[config.mk]
export PLATFORM = ihp-sg13g2
export DESIGN_NAME = syncfifo_gearbox
export DESIGN_NICKNAME = d
export VERILOG_FILES = /design/src/rtl/syncfifo_gearbox.sv
export SDC_FILE = /design/constraint.sdc
export NUM_CORES = 1
export LEC_CHECK = 0
export BUFFER_PORTS_ARGS = -buffer_cell sg13g2_buf_2
export CAP_MARGIN = 40
export CELL_PAD_IN_SITES_DETAIL_PLACEMENT = 0
export CELL_PAD_IN_SITES_GLOBAL_PLACEMENT = 2
export CORE_MARGIN = 18
export CORE_UTILIZATION = 45
export CTS_CLUSTER_SIZE = 8
export DETAILED_ROUTE_END_ITERATION = 12
export GPL_TIMING_DRIVEN = 1
export MAX_ROUTING_LAYER = Metal4
export PLACE_DENSITY = 0.9
export SYNTH_ARGS = -nofsm -noshare
export SYNTH_HDL_FRONTEND = slang
export SYNTH_SLANG_ARGS = --single-unit
export TNS_END_PERCENT = 1
[constraint.sdc]
create_clock -name clk -period 4.2 [get_ports clk]
set_input_delay 0 -clock clk [delete_from_list [all_inputs] [get_ports clk]]
set_output_delay 0 -clock clk [all_outputs]
set_load 0.03 [all_outputs]
[src/rtl/syncfifo_gearbox.sv]
// Synchronous FIFO with a width-converting front/back end.
// Upsize: a packer gathers narrow input slices into one wide word before it
// enters the main buffer. Downsize: wide stored words are read out slice by
// slice. With equal widths it is a plain synchronous FIFO.
// Each stored word carries its count of valid slices, which a partial
// upsize word needs.
module syncfifo_gearbox #(
  parameter int DIN_WIDTH  = 8,
  parameter int DOUT_WIDTH = 32,
  parameter int ADDR_WIDTH = 4,
  parameter int FWFT_EN    = 1,
  parameter int MSB_FIFO   = 1,
  parameter int AFULL_TH   = (2 ** ADDR_WIDTH) - 2,
  parameter int AEMPTY_TH  = 1,
  localparam int R  = (DOUT_WIDTH > DIN_WIDTH) ? DOUT_WIDTH / DIN_WIDTH
                                               : DIN_WIDTH / DOUT_WIDTH,
  localparam int SW = $clog2(R + 1),
  localparam int CW = ADDR_WIDTH + $clog2(R) + 1
) (
  input  logic                  clk,
  input  logic                  rst_n,
  input  logic [DIN_WIDTH-1:0]  din,
  input  logic                  wr_en,
  input  logic                  din_last,
  output logic                  full,
  output logic                  almost_full,
  output logic                  overflow,
  output logic [DOUT_WIDTH-1:0] dout,
  output logic [SW-1:0]         dout_slices,
  input  logic                  rd_en,
  output logic                  empty,
  output logic                  almost_empty,
  output logic                  underflow,
  output logic [CW-1:0]         data_count
);

  localparam int  CAP  = 2 ** ADDR_WIDTH;
  localparam bit  UP   = DOUT_WIDTH > DIN_WIDTH;
  localparam bit  DN   = DIN_WIDTH > DOUT_WIDTH;
  localparam int  WW   = UP ? DOUT_WIDTH : DIN_WIDTH;
  localparam int  NW   = UP ? DIN_WIDTH : DOUT_WIDTH;
  localparam int  SELW = (R > 1) ? $clog2(R) : 1;

  logic [WW-1:0]         mem    [CAP];
  logic [SW-1:0]         sc_mem [CAP];
  logic [ADDR_WIDTH:0]   wr_ptr, rd_ptr;
  logic [SELW-1:0]       pk_cnt, rd_sel, pk_pos, rd_pos;
  logic [WW-1:0]         pk_data, wr_word, rd_word;
  logic [SW-1:0]         wr_sc, rd_sc, slices_q;
  logic [CW-1:0]         cnt, cnt_inc, cnt_dec;
  logic [DOUT_WIDTH-1:0] rd_slice, dout_q;
  logic                  wr_ok, rd_ok, pop, push, last_in, last_out;

  assign empty = (wr_ptr == rd_ptr);
  assign full  = (wr_ptr[ADDR_WIDTH] != rd_ptr[ADDR_WIDTH]) &&
                 (wr_ptr[ADDR_WIDTH-1:0] == rd_ptr[ADDR_WIDTH-1:0]);

  assign data_count   = cnt;
  assign almost_full  = (cnt >= CW'(AFULL_TH));
  assign almost_empty = (cnt <= CW'(AEMPTY_TH));

  // FWFT shows the head slice directly; otherwise the registered read result
  assign dout        = (FWFT_EN != 0) ? (empty ? '0 : rd_slice) : dout_q;
  assign dout_slices = (FWFT_EN != 0) ? (empty ? '0 : rd_sc) : slices_q;

  // Handshake qualification, slice placement and count deltas.
  // A read that frees a main-buffer slot lets a write through even when full,
  // so rd+wr at full keeps the buffer full.
  always_comb begin
    pk_pos   = (MSB_FIFO != 0) ? SELW'(R - 1) - pk_cnt : pk_cnt;
    rd_pos   = (MSB_FIFO != 0) ? SELW'(R - 1) - rd_sel : rd_sel;
    last_in  = !UP || (pk_cnt == SELW'(R - 1)) || din_last;
    last_out = !DN || (rd_sel == SELW'(R - 1));
    rd_ok    = rd_en && !empty;
    pop      = rd_ok && last_out;
    wr_ok    = wr_en && (!full || pop);
    push     = wr_ok && last_in;
    wr_word  = UP ? (pk_data | (WW'(din) << (pk_pos * NW))) : WW'(din);
    wr_sc    = UP ? SW'(pk_cnt) + SW'(1) : SW'(1);
    rd_word  = mem[rd_ptr[ADDR_WIDTH-1:0]];
    rd_sc    = sc_mem[rd_ptr[ADDR_WIDTH-1:0]];
    rd_slice = DN ? DOUT_WIDTH'(rd_word >> (rd_pos * NW)) : DOUT_WIDTH'(rd_word);
    cnt_inc  = wr_ok ? CW'(DN ? R : 1) : '0;
    cnt_dec  = rd_ok ? (UP ? CW'(rd_sc) : CW'(1)) : '0;
  end

  // Storage array: contents are only meaningful between the pointers
  always_ff @(posedge clk) begin
    if (push) begin
      mem[wr_ptr[ADDR_WIDTH-1:0]]    <= wr_word;
      sc_mem[wr_ptr[ADDR_WIDTH-1:0]] <= wr_sc;
    end
  end

  // Pointers, packer, unpacker, occupancy and error pulses
  always_ff @(posedge clk or negedge rst_n) begin
    if (!rst_n) begin
      wr_ptr    <= '0;
      rd_ptr    <= '0;
      pk_data   <= '0;
      pk_cnt    <= '0;
      rd_sel    <= '0;
      cnt       <= '0;
      overflow  <= 1'b0;
      underflow <= 1'b0;
    end else begin
      if (push) wr_ptr <= wr_ptr + (ADDR_WIDTH + 1)'(1);
      if (pop)  rd_ptr <= rd_ptr + (ADDR_WIDTH + 1)'(1);
      if (UP && wr_ok) begin
        if (last_in) begin
          pk_data <= '0;
          pk_cnt  <= '0;
        end else begin
          pk_data <= wr_word;
          pk_cnt  <= pk_cnt + SELW'(1);
        end
      end
      if (DN && rd_ok) rd_sel <= last_out ? '0 : rd_sel + SELW'(1);
      cnt       <= cnt + cnt_inc - cnt_dec;
      overflow  <= wr_en && !wr_ok;
      underflow <= rd_en && empty;
    end
  end

  // Registered read port used when first-word-fall-through is off
  always_ff @(posedge clk or negedge rst_n) begin
    if (!rst_n) begin
      dout_q   <= '0;
      slices_q <= '0;
    end else if (rd_ok) begin
      dout_q   <= rd_slice;
      slices_q <= rd_sc;
    end
  end

endmodule

======== After elaboration in Yosys (flattened, before gate mapping) ========
Memory sizes are Yosys's and may differ from the RTL's.
Cells that the tools add are included.
Widths: inputs -> output; s select.
storage, ports and cells
  bits in registers ....................... 53
  memories kept ........................... 2
  output and inout port bits .............. 48
  word-level logic and storage cells ...... 43
  bits in writable memories ............... 560
  bits of input ports ..................... 13
memory list
  memory  words  width  rd ports  clocked after Yosys merged registers in  wr ports  line  text
  mem     16     32     1         0                                        1         44    logic [WW-1:0] mem [CAP];
  sc_mem  16     3      1         0                                        1         45    logic [SW-1:0] sc_mem [CAP];
operators by class
  shifts and indexed selects .............. 1
  magnitude comparators ................... 2
  bitwise gates (word level) .............. 1
  reductions and logical operators ........ 11
  mux-type cells .......................... 8
  $add $sub $neg .......................... 7
  eq/ne operators ......................... 4
operators with widths
  kind                 count
  $mux 32              2
  $or 32x32->32        1
  $shl 8x5->32         1
  $add 5x1->5 const B  2
  $add 7x1->7          1
  $ge 7x4->1 const B   1
  $le 7x1->1 const B   1
  $sub 7x3->7          1
  $logic_and 1x1->1    6
  $mux 3               2
  $eq 5x5->1           1
  $eq 4x4->1           1
  $add 2x1->3 const B  1
  $logic_not 1->1      3
  $mux 1               3
  $add 2x1->2 const B  1
  $eq 2x2->1 const B   1
  $logic_or 1x1->1     2
  $mux 2               1
  $sub 2x2->2 const A  1
  $ne 1x1->1           1

======== Depth between registers and ports, before layout ========
Gate-level depths: netlist of the first run.
  word-level depth ........................ 8
  mapped depth ............................ 14
  depth with buffers taken out ............ 9

======== Least setup slack after synthesis of the first run ========
OpenSTA, ideal clock, no wires.
  path type ............................... reg-to-reg
  from .................................... register wr_ptr[1]
  to ...................................... register cnt[6] (netlist: data_count[6])
  slack ................................... 2.407 ns
  path buffers ............................ 4
  required time ........................... 4.076 ns
  setup time .............................. 0.124 ns
  data arrival time ....................... 1.669 ns
  cell stages (with the launch flop) ...... 14
  clock period less this slack ............ 1.793 ns
  cell sequence ........................... dfrbpq_1 buf_16 xnor2_1 and4_2 buf_8 a21o_1 buf_4 a221oi_1 buf_2 xnor2_1 a21oi_1 o21ai_1 a21oi_2 or4_1
between the ends
  longest elaborated chain between the ends .. 8
  elaborated cells between the ends (all ways) .. 12
  classes of those cells .................. 2 x add/sub; 2 x eq/ne; 2 x mux; 6 x reduce/logical
RTL lines
  item                                                  line    text
  start: declaration                                    46      logic [ADDR_WIDTH:0] wr_ptr, rd_ptr;
  start signal: assignment                              107     if (push) wr_ptr <= wr_ptr + (ADDR_WIDTH + 1)'(1);
  $eq 5x5->1 or $eq 4x4->1 (tied branches)              54, 56
  $logic_not 1->1 or $logic_and 1x1->1 (tied branches)  74, 55
  $logic_and 1x1->1 or $logic_not 1->1 (tied branches)  74, 76
  $logic_or 1x1->1                                      76      wr_ok = wr_en && (!full || pop);
  $logic_and 1x1->1                                     76
  $mux 1                                                83      cnt_inc = wr_ok ? CW'(DN ? R : 1) : '0;
  $add 7x1->7                                           119     cnt <= cnt + cnt_inc - cnt_dec;
  $sub 7x3->7 *                                         119
  end signal: assignment                                119
  end: declaration                                      50      logic [CW-1:0] cnt, cnt_inc, cnt_dec;
Every way passes the cells marked *; elsewhere a longest branch is shown, timed or not.
A chain may end at the register's enable or synchronous reset.

======== Worst setup path after layout of the first run ========
  from .................................... register rd_ptr[3]
  to ...................................... memory mem[12][10] in the netlist's numbering
between the ends
  longest elaborated chain between the ends .. 8
  elaborated cells between the ends (all ways) .. 11
  classes of those cells .................. 2 x eq/ne; 2 x mux; 7 x reduce/logical
RTL lines
  item                                                  line    text
  start: declaration                                    46
  start signal: assignment                              108     if (pop) rd_ptr <= rd_ptr + (ADDR_WIDTH + 1)'(1);
  $eq 5x5->1 or $eq 4x4->1 (tied branches)              54, 56
  $logic_not 1->1 or $logic_and 1x1->1 (tied branches)  74, 55
  $logic_and 1x1->1 or $logic_not 1->1 (tied branches)  74, 76
  $logic_or 1x1->1 *                                    76
  $logic_and 1x1->1 *                                   76
  $logic_and 1x1->1 *                                   77      push = wr_ok && last_in;
  $mux 1 *                                              89      if (push) begin
  $mux 1 (not written as such) *                        90      mem[wr_ptr[ADDR_WIDTH-1:0]] <= wr_word;
  end: declaration                                      44
Marks and branches as above.

==> metrics.txt, run 1 <==
Max Freq=313 MHz; LEAKAGE=3610 nW; via count=19.7k; #FFs+latches synth=613; peak supply drop=4840 uV; xor/xnor cell area share of the yosys netlist=0.00653; area post-placement=55500 um^2; Worst Path Max Fanout=8; die area=139000 um^2; CTS root buf=buf_16; yosys warns=1; IO Port Bufs=60; worst hold path class=primary input to register; CTS Buf Count=94; reported max-cap violation count=0; Die H=373 um; pin count of the biggest net entering global routing=17; Post-DRT Antenna Nets=0; Cell variety after synth=37; simple-gate share of the synthesized area=0.111; Die Wd=373 um; total grt overflow=0; Setup Buffers After CTS=0; Clock Sinks=613; CP Cell Sequence=xnor2_1, nand4_1, nor3_2, nor2_1, nand2b_1, nor4_1, buf_2, buf_1, nor2_1, a21oi_1; Crit path depth=10; share of post-route cells with drive strength above 1=0.0515; fin. max-slew vios=0; # DRC=0; initial antenna violation count=0; vias per inst=6.07; Mapped Area=51100 um^2; first-pass GRT wire length=151000 um; area grow syn2layout=17.6%; Initial Util=0.457; TritonCTS clock tree=done; Worst path most repeated cell=nor2_1; Main synth FF type=dfrbpq_1; core area=112000 um^2; I/O Pins=61; CP max stage delay=1.00 ns; CTS Buffer Depth=3; area fraction in compound gates after synthesis=0.110; DR WL/cell=30.4 um; post-route cell area=60100 um^2; overall routed net length=98500 um; worst-skew pair later-pin latency=0.35 ns; CP Data Required Time=4.41 ns; Detailed Routing Iterations Pass 1=4; DP Wirelength=74600 um; Post-Route Setup TNS=0 ns; fin crit share=0.761; CP arrival=3.40 ns; Worst Max-Slew Pin Slew=1.22 ns; Final setup viols=0; CTS HTree Levels=4; pwr dens=375 nW/um^2; Synth Area per Inst=20.7 um^2; Setup CP Type=register to register; CP max-delay cell=nor4_1; sequential fraction of the synthesis area=0.587; Worst setup EP type=register; CP Launch Type=register; final net count=3256; Worst Hold Depth=3; minimum clock period=3.20 ns; largest family of logic cells by synthesized area=multiplexers; Clock Skews=0.0271 ns; DR iter-0 viols=896; max-fanout violation count=1; outcome=finished with violations; Total GRT Usage=0.127; post-CTS resize count=0; row cnt=88; TAP cells=0; # diodes=0; RSZ-0062 raised after global routing=no; failing checks=max-fanout violations; post-synthesis mux area share=0.134; Slew headroom=0.514; reg2reg path depth=10; cell family with most CP delay=simple AND/OR/NAND/NOR gates; clk slew on worst S/H paths=0.03 ns; Final Core Density=0.537; vias in the first global route=20.7k; worst path bufs/invs=2; Cells after Synth=2476; Final GP Congestion=0.568; Final Hold Violating Endpoints=0
-- flip-flops by register name, indices dropped and copies added, names as in the netlist --
| register | count |
|---|---|
| underflow | 1 |
| mem | 512 |
| pk_cnt | 2 |
| overflow | 1 |
| wr_ptr | 5 |
| data_count | 7 |
| sc_mem | 48 |
| rd_ptr | 5 |
| pk_data | 32 |
-- layout make-up --
| cell class | count | area (um^2) |
|---|---|---|
| Inverter | 15 | 85.3 |
| Clock buffer | 98 | 4420 |
| Tie cell | 560 | 4060 |
| Sequential cell | 613 | 30000 |
| Timing Repair Buffer | 393 | 3060 |
| Fill cell | 5914 | 51800 |
| Multi-Input combinational cell | 1566 | 18500 |
-- worst reg2reg max path: stages (launching register included) --
cell	delay [ns]
dfrbpq_1	0.32
xnor2_1	0.17
nand4_1	0.12
nor3_2	0.06
nor2_1	0.40
nand2b_1	0.26
nor4_1	1.00
buf_2	0.39
buf_1	0.21
nor2_1	0.07
a21oi_1	0.07
-- report_power, final --
group | internal [mW] | switching (mW)
Clock | 3.37 | 1.74
Combinational | 3.04 | 2.94
Sequential | 10.7 | 0.735
-- stage by stage --
stage	power [mW]	setup WS, ns	cells	hold slack [ns]
floorplan	16.0	2.41	3035	0.0970
detailed placement	17.5	1.08	3136	0.184
finish	22.6	1.00	3245	0.0601
CTS	22.7	0.916	3245	0.0309
global placement	17.4	1.26	3136	0.190
global route	23.5	0.762	3245	0.0294
-- cells in the mapped netlist (4+ instances only) --
master	instances	area, um^2
a21o_1	5	63.5
a21oi_1	236	2140
a221oi_1	9	131
a22oi_1	4	43.4
and2_1	38	345
and3_1	5	63.5
buf_1	148	1070
buf_2	109	989
buf_4	14	203
buf_8	7	165
dfrbpq_1	613	30000
inv_1	13	70.8
mux2_1	26	472
mux4_1	167	6360
nand2_1	369	2680
nand2b_1	6	54.4
nand3_1	10	90.7
nor2_1	245	1780
nor2b_1	12	109
nor3_1	39	354
o21ai_1	355	3220
xnor2_1	19	276
xor2_1	4	58.1
-- worst paths after layout --
kind                                  from           to  slack, ns
worst max-delay path             rd_ptr[3]  mem[12][10]       1.00
worst min-delay path                din[2]    mem[8][2]       0.06
worst max register to register   rd_ptr[3]  mem[12][10]       1.00
worst min register to register  pk_data[6]   pk_data[6]       0.27
max in group asynchronous            rst_n  pk_data[18]       3.10
min in group asynchronous            rst_n     overflow       0.30
-- repair_timing --
item / in CTS / in global routing
setup endpoints to repair: 0 / 0
hold buffers: 11 / 0
hold endpoints to repair: 18 / 0
-- cells in the final DEF, fill, tap and decap left out --
master	instances
a21o_1	5
a21oi_1	236
a21oi_2	1
a221oi_1	9
a22oi_1	4
and2_1	38
and3_1	5
and4_1	1
and4_2	1
buf_1	320
buf_16	97
buf_2	62
buf_8	1
dfrbpq_1	613
dlygate4sd3_1	11
inv_1	13
inv_2	2
mux2_1	26
mux4_1	167
nand2_1	369
nand2b_1	6
nand3_1	10
nand3b_1	2
nand4_1	1
nor2_1	245
nor2b_1	12
nor2b_2	1
nor3_1	39
nor3_2	2
nor4_1	3
o21ai_1	355
or2_1	3
or3_1	1
or4_1	1
tiehi	560
xnor2_1	19
xor2_1	4
-- per-layer routing --
layer | routed length [um] | vias to the layer above | global-route usage
Metal5 | 0 | - | -
Metal4 | 1610 | 0 | 0.00151
Metal2 | 51800 | 9260 | 0.218
Metal1 | - | 10200 | -
Metal3 | 45100 | 233 | 0.155
-- logic make-up after synthesis --
logic type	Yosys count
xor gates and xnor gates	23
AOI/OAI and AO/OA	610
and+or+nand+nor	740
DFF	613
other	1
buffers and inverters	296
muxes	193
No activity file was read; power rests on OpenSTA's default activity.
==> run 2, diff against run 1 <==
--- a/config.mk
+++ b/config.mk
@@ -10,12 +10,12 @@
 export CELL_PAD_IN_SITES_DETAIL_PLACEMENT = 0
 export CELL_PAD_IN_SITES_GLOBAL_PLACEMENT = 2
 export CORE_MARGIN = 18
-export CORE_UTILIZATION = 45
+export CORE_UTILIZATION = 41
 export CTS_CLUSTER_SIZE = 8
 export DETAILED_ROUTE_END_ITERATION = 12
 export GPL_TIMING_DRIVEN = 1
 export MAX_ROUTING_LAYER = Metal4
-export PLACE_DENSITY = 0.9
+export PLACE_DENSITY = 0.87
 export SYNTH_ARGS = -nofsm -noshare
 export SYNTH_HDL_FRONTEND = slang
 export SYNTH_SLANG_ARGS = --single-unit
==> constraint.sdc (replaced) <==
create_clock -name clk -period 2.85 [get_ports clk]
set_input_delay 0 -clock clk [delete_from_list [all_inputs] [get_ports clk]]
set_output_delay 0 -clock clk [all_outputs]
set_load 0.03 [all_outputs]
==> run 2 against run 1 <==
- the run still ends with max-fanout violations unresolved
- clock power rose by 48%
- critical path depth fell by 1
- routed wire length rose by 3.3%
- clock-buffer cell count did not move
- core utilization fell by 5.0 points
- die area rose by 8.8%
- power rose by 48%
- setup slack got worse by 0.78 ns
- register-to-register slack got worse by 0.61 ns
- clock skew fell by 0.012 ns
- largest cell class unchanged
==> metrics.txt, run 2 (synthesized netlist as in run 1, its figures left out) <==
outcome=finished with violations; failing checks=max-fanout violations; vias in the first global route=20.7k (-0.32%); fin. max-slew vios=0 (unchanged); Clk network pwr share=0.227 (about the same); post-route cell area=60400 um^2 (+0.49%); initial antenna violation count=0 (unchanged); TAP cells=0 (unchanged); CP max stage delay=0.32 ns (-0.68 ns); commonest non-fill, non-tap cell in the layout=dfrbpq_1; max-fanout violation count=1 (unchanged); DP Wirelength=77500 um (+3.9%); Initial Util=0.412 (-0.0446); Detailed Routing Iterations Pass 1=5 (+1); clk slew on worst S/H paths=0.03 ns (about the same); DR WL/cell=31.2 um (+2.6%); placed insts=3159 (+0.73%); row cnt=93 (+5.7%); TritonCTS clock tree=done; Post-Layout Cell Count=3266 (+0.65%); Max Freq=381 MHz; cell family with most CP delay=buffers and inverters; pre-CTS setup slack=0.296 ns (-0.784 ns); Die H=389 um (+4.3%); Total GRT Usage=0.119 (-0.00798); reported max-cap violation count=0 (unchanged); P_int=25.3 mW (+47%); vias per inst=6.05 (-0.44%); CTS root buf=buf_16; fin crit share=0.920; IO Port Bufs=60 (unchanged); Clock Sinks=613 (unchanged); worst path bufs/invs=6 (+4); setup ws final=0.227 ns (-0.775 ns); overall routed net length=102000 um (+3.3%); worst hold path class=primary input to register; peak supply drop=16500 uV (+240%); Post-Route Setup TNS=0 ns (unchanged); RSZ-0062 raised after global routing=no; Gate power share=0.265 (about the same); CTS Buf Count=94 (unchanged); Post-DRT Antenna Nets=0 (unchanged); area post-placement=55800 um^2 (+0.57%); pwr dens=552 nW/um^2 (+47%); Worst Path Max Fanout=8 (unchanged); DR iter-0 viols=770 (-14%); Psw=8.04 mW (+49%); CP max-delay cell=dfrbpq_1; Setup Buffers After CTS=0 (unchanged); Final Core Density=0.487 (-0.0500); hold_ws=0.0446 ns (-0.0155 ns); CP Data Required Time=2.85 ns (-1.56 ns); pin count of the biggest net entering global routing=17 (unchanged); Worst path most repeated cell=buf_1; CP Launch Type=register; area grow syn2layout=18.1%; # diodes=0 (unchanged); Worst Max-Slew Pin Slew=0.582 ns (-0.636 ns); CP arrival=2.62 ns (-0.78 ns); Die Wd=389 um (+4.3%); worst-skew pair later-pin latency=0.34 ns (about the same); Final GP Congestion=0.577 (+1.5%); final net count=3277 (+0.64%); first-pass GRT wire length=154000 um (+1.9%); CTS HTree Levels=4 (unchanged); I/O Pins=61 (unchanged); max reg flops=512 (unchanged); Slew headroom=0.768 (+0.254); CP Cell Sequence=buf_1, buf_1, buf_1, buf_1, buf_1, mux4_1, mux4_1, and2_1, buf_2; Worst setup EP type=primary output; LEAKAGE=4350 nW (+21%); total grt overflow=0 (unchanged); core area=124000 um^2 (+11%); sequential power share=0.508 (about the same); die area=151000 um^2 (+8.8%); most frequent cells in the layout=dfrbpq_1, tiehi, nand2_1; Final Hold Violating Endpoints=0 (unchanged); minimum clock period=2.62 ns; CTS Buffer Depth=3 (unchanged); switching share of power=0.241 (+0.00150); Clock Skews=0.0154 ns (-0.0117 ns); via count=19.8k (+0.20%); Final setup viols=0 (unchanged); # DRC=0 (unchanged); share of post-route cells with drive strength above 1=0.0674 (+0.0159); Setup CP Type=register to primary output; total power=33.3 mW (+48%)
==> run 2: power by group through the flow <==
stage / sequential, mW / clock [mW] / combinational [mW]
2_1_floorplan: 16.6 / 0 / 7.01
3_3_place_gp: 17.0 / 0 / 8.70
3_5_place_dp: 17.1 / 0 / 8.87
4_1_cts: 17.0 / 7.61 / 8.91
5_1_grt: 17.2 / 7.92 / 9.61
6_report: 17.0 / 7.56 / 8.84
==> run 2: what timing repair did <==
item	CTS	global route
resized for setup	3	5
hold buffers	9	0
setup endpoints to repair	7	12
hold endpoints to repair	19	0
==> run 2: layout make-up <==
class	instances	area (um^2)
Clock buffer	98	4420
Fill cell	6835	63600
Inverter	15	85.3
Multi-Input combinational cell	1566	18500
Sequential cell	613	30000
Tie cell	560	4060
Timing Repair Buffer	414	3360
==> run 2: tightest hold or removal path, delay by kind of cell <==
kind / cells / cell delay [ns]
compound gates: 1 / 0.16
buf+inv: 1 / 0.11
simple gates: 1 / 0.07
==> run 2: final timing paths <==
check,from,endpoint,slack (ns),cells past startpoint
max,rd_ptr[1],dout[9],0.23,9
min,din[2],pk_data[10],0.04,3
max reg2reg,rd_ptr[3],mem[2][2],0.39,11
min reg2reg,pk_data[1],pk_data[1],0.27,1
max in group asynchronous,rst_n,pk_data[9],1.70,5
min in group asynchronous,rst_n,data_count[0],0.33,2
==> run 2: per-layer routing <==
metal	vias to the layer above	track usage	routed length [um]
Metal4	0	0.000549	1430
Metal5	-	-	0
Metal3	219	0.145	46600
Metal1	10300	-	-
Metal2	9262	0.205	53700
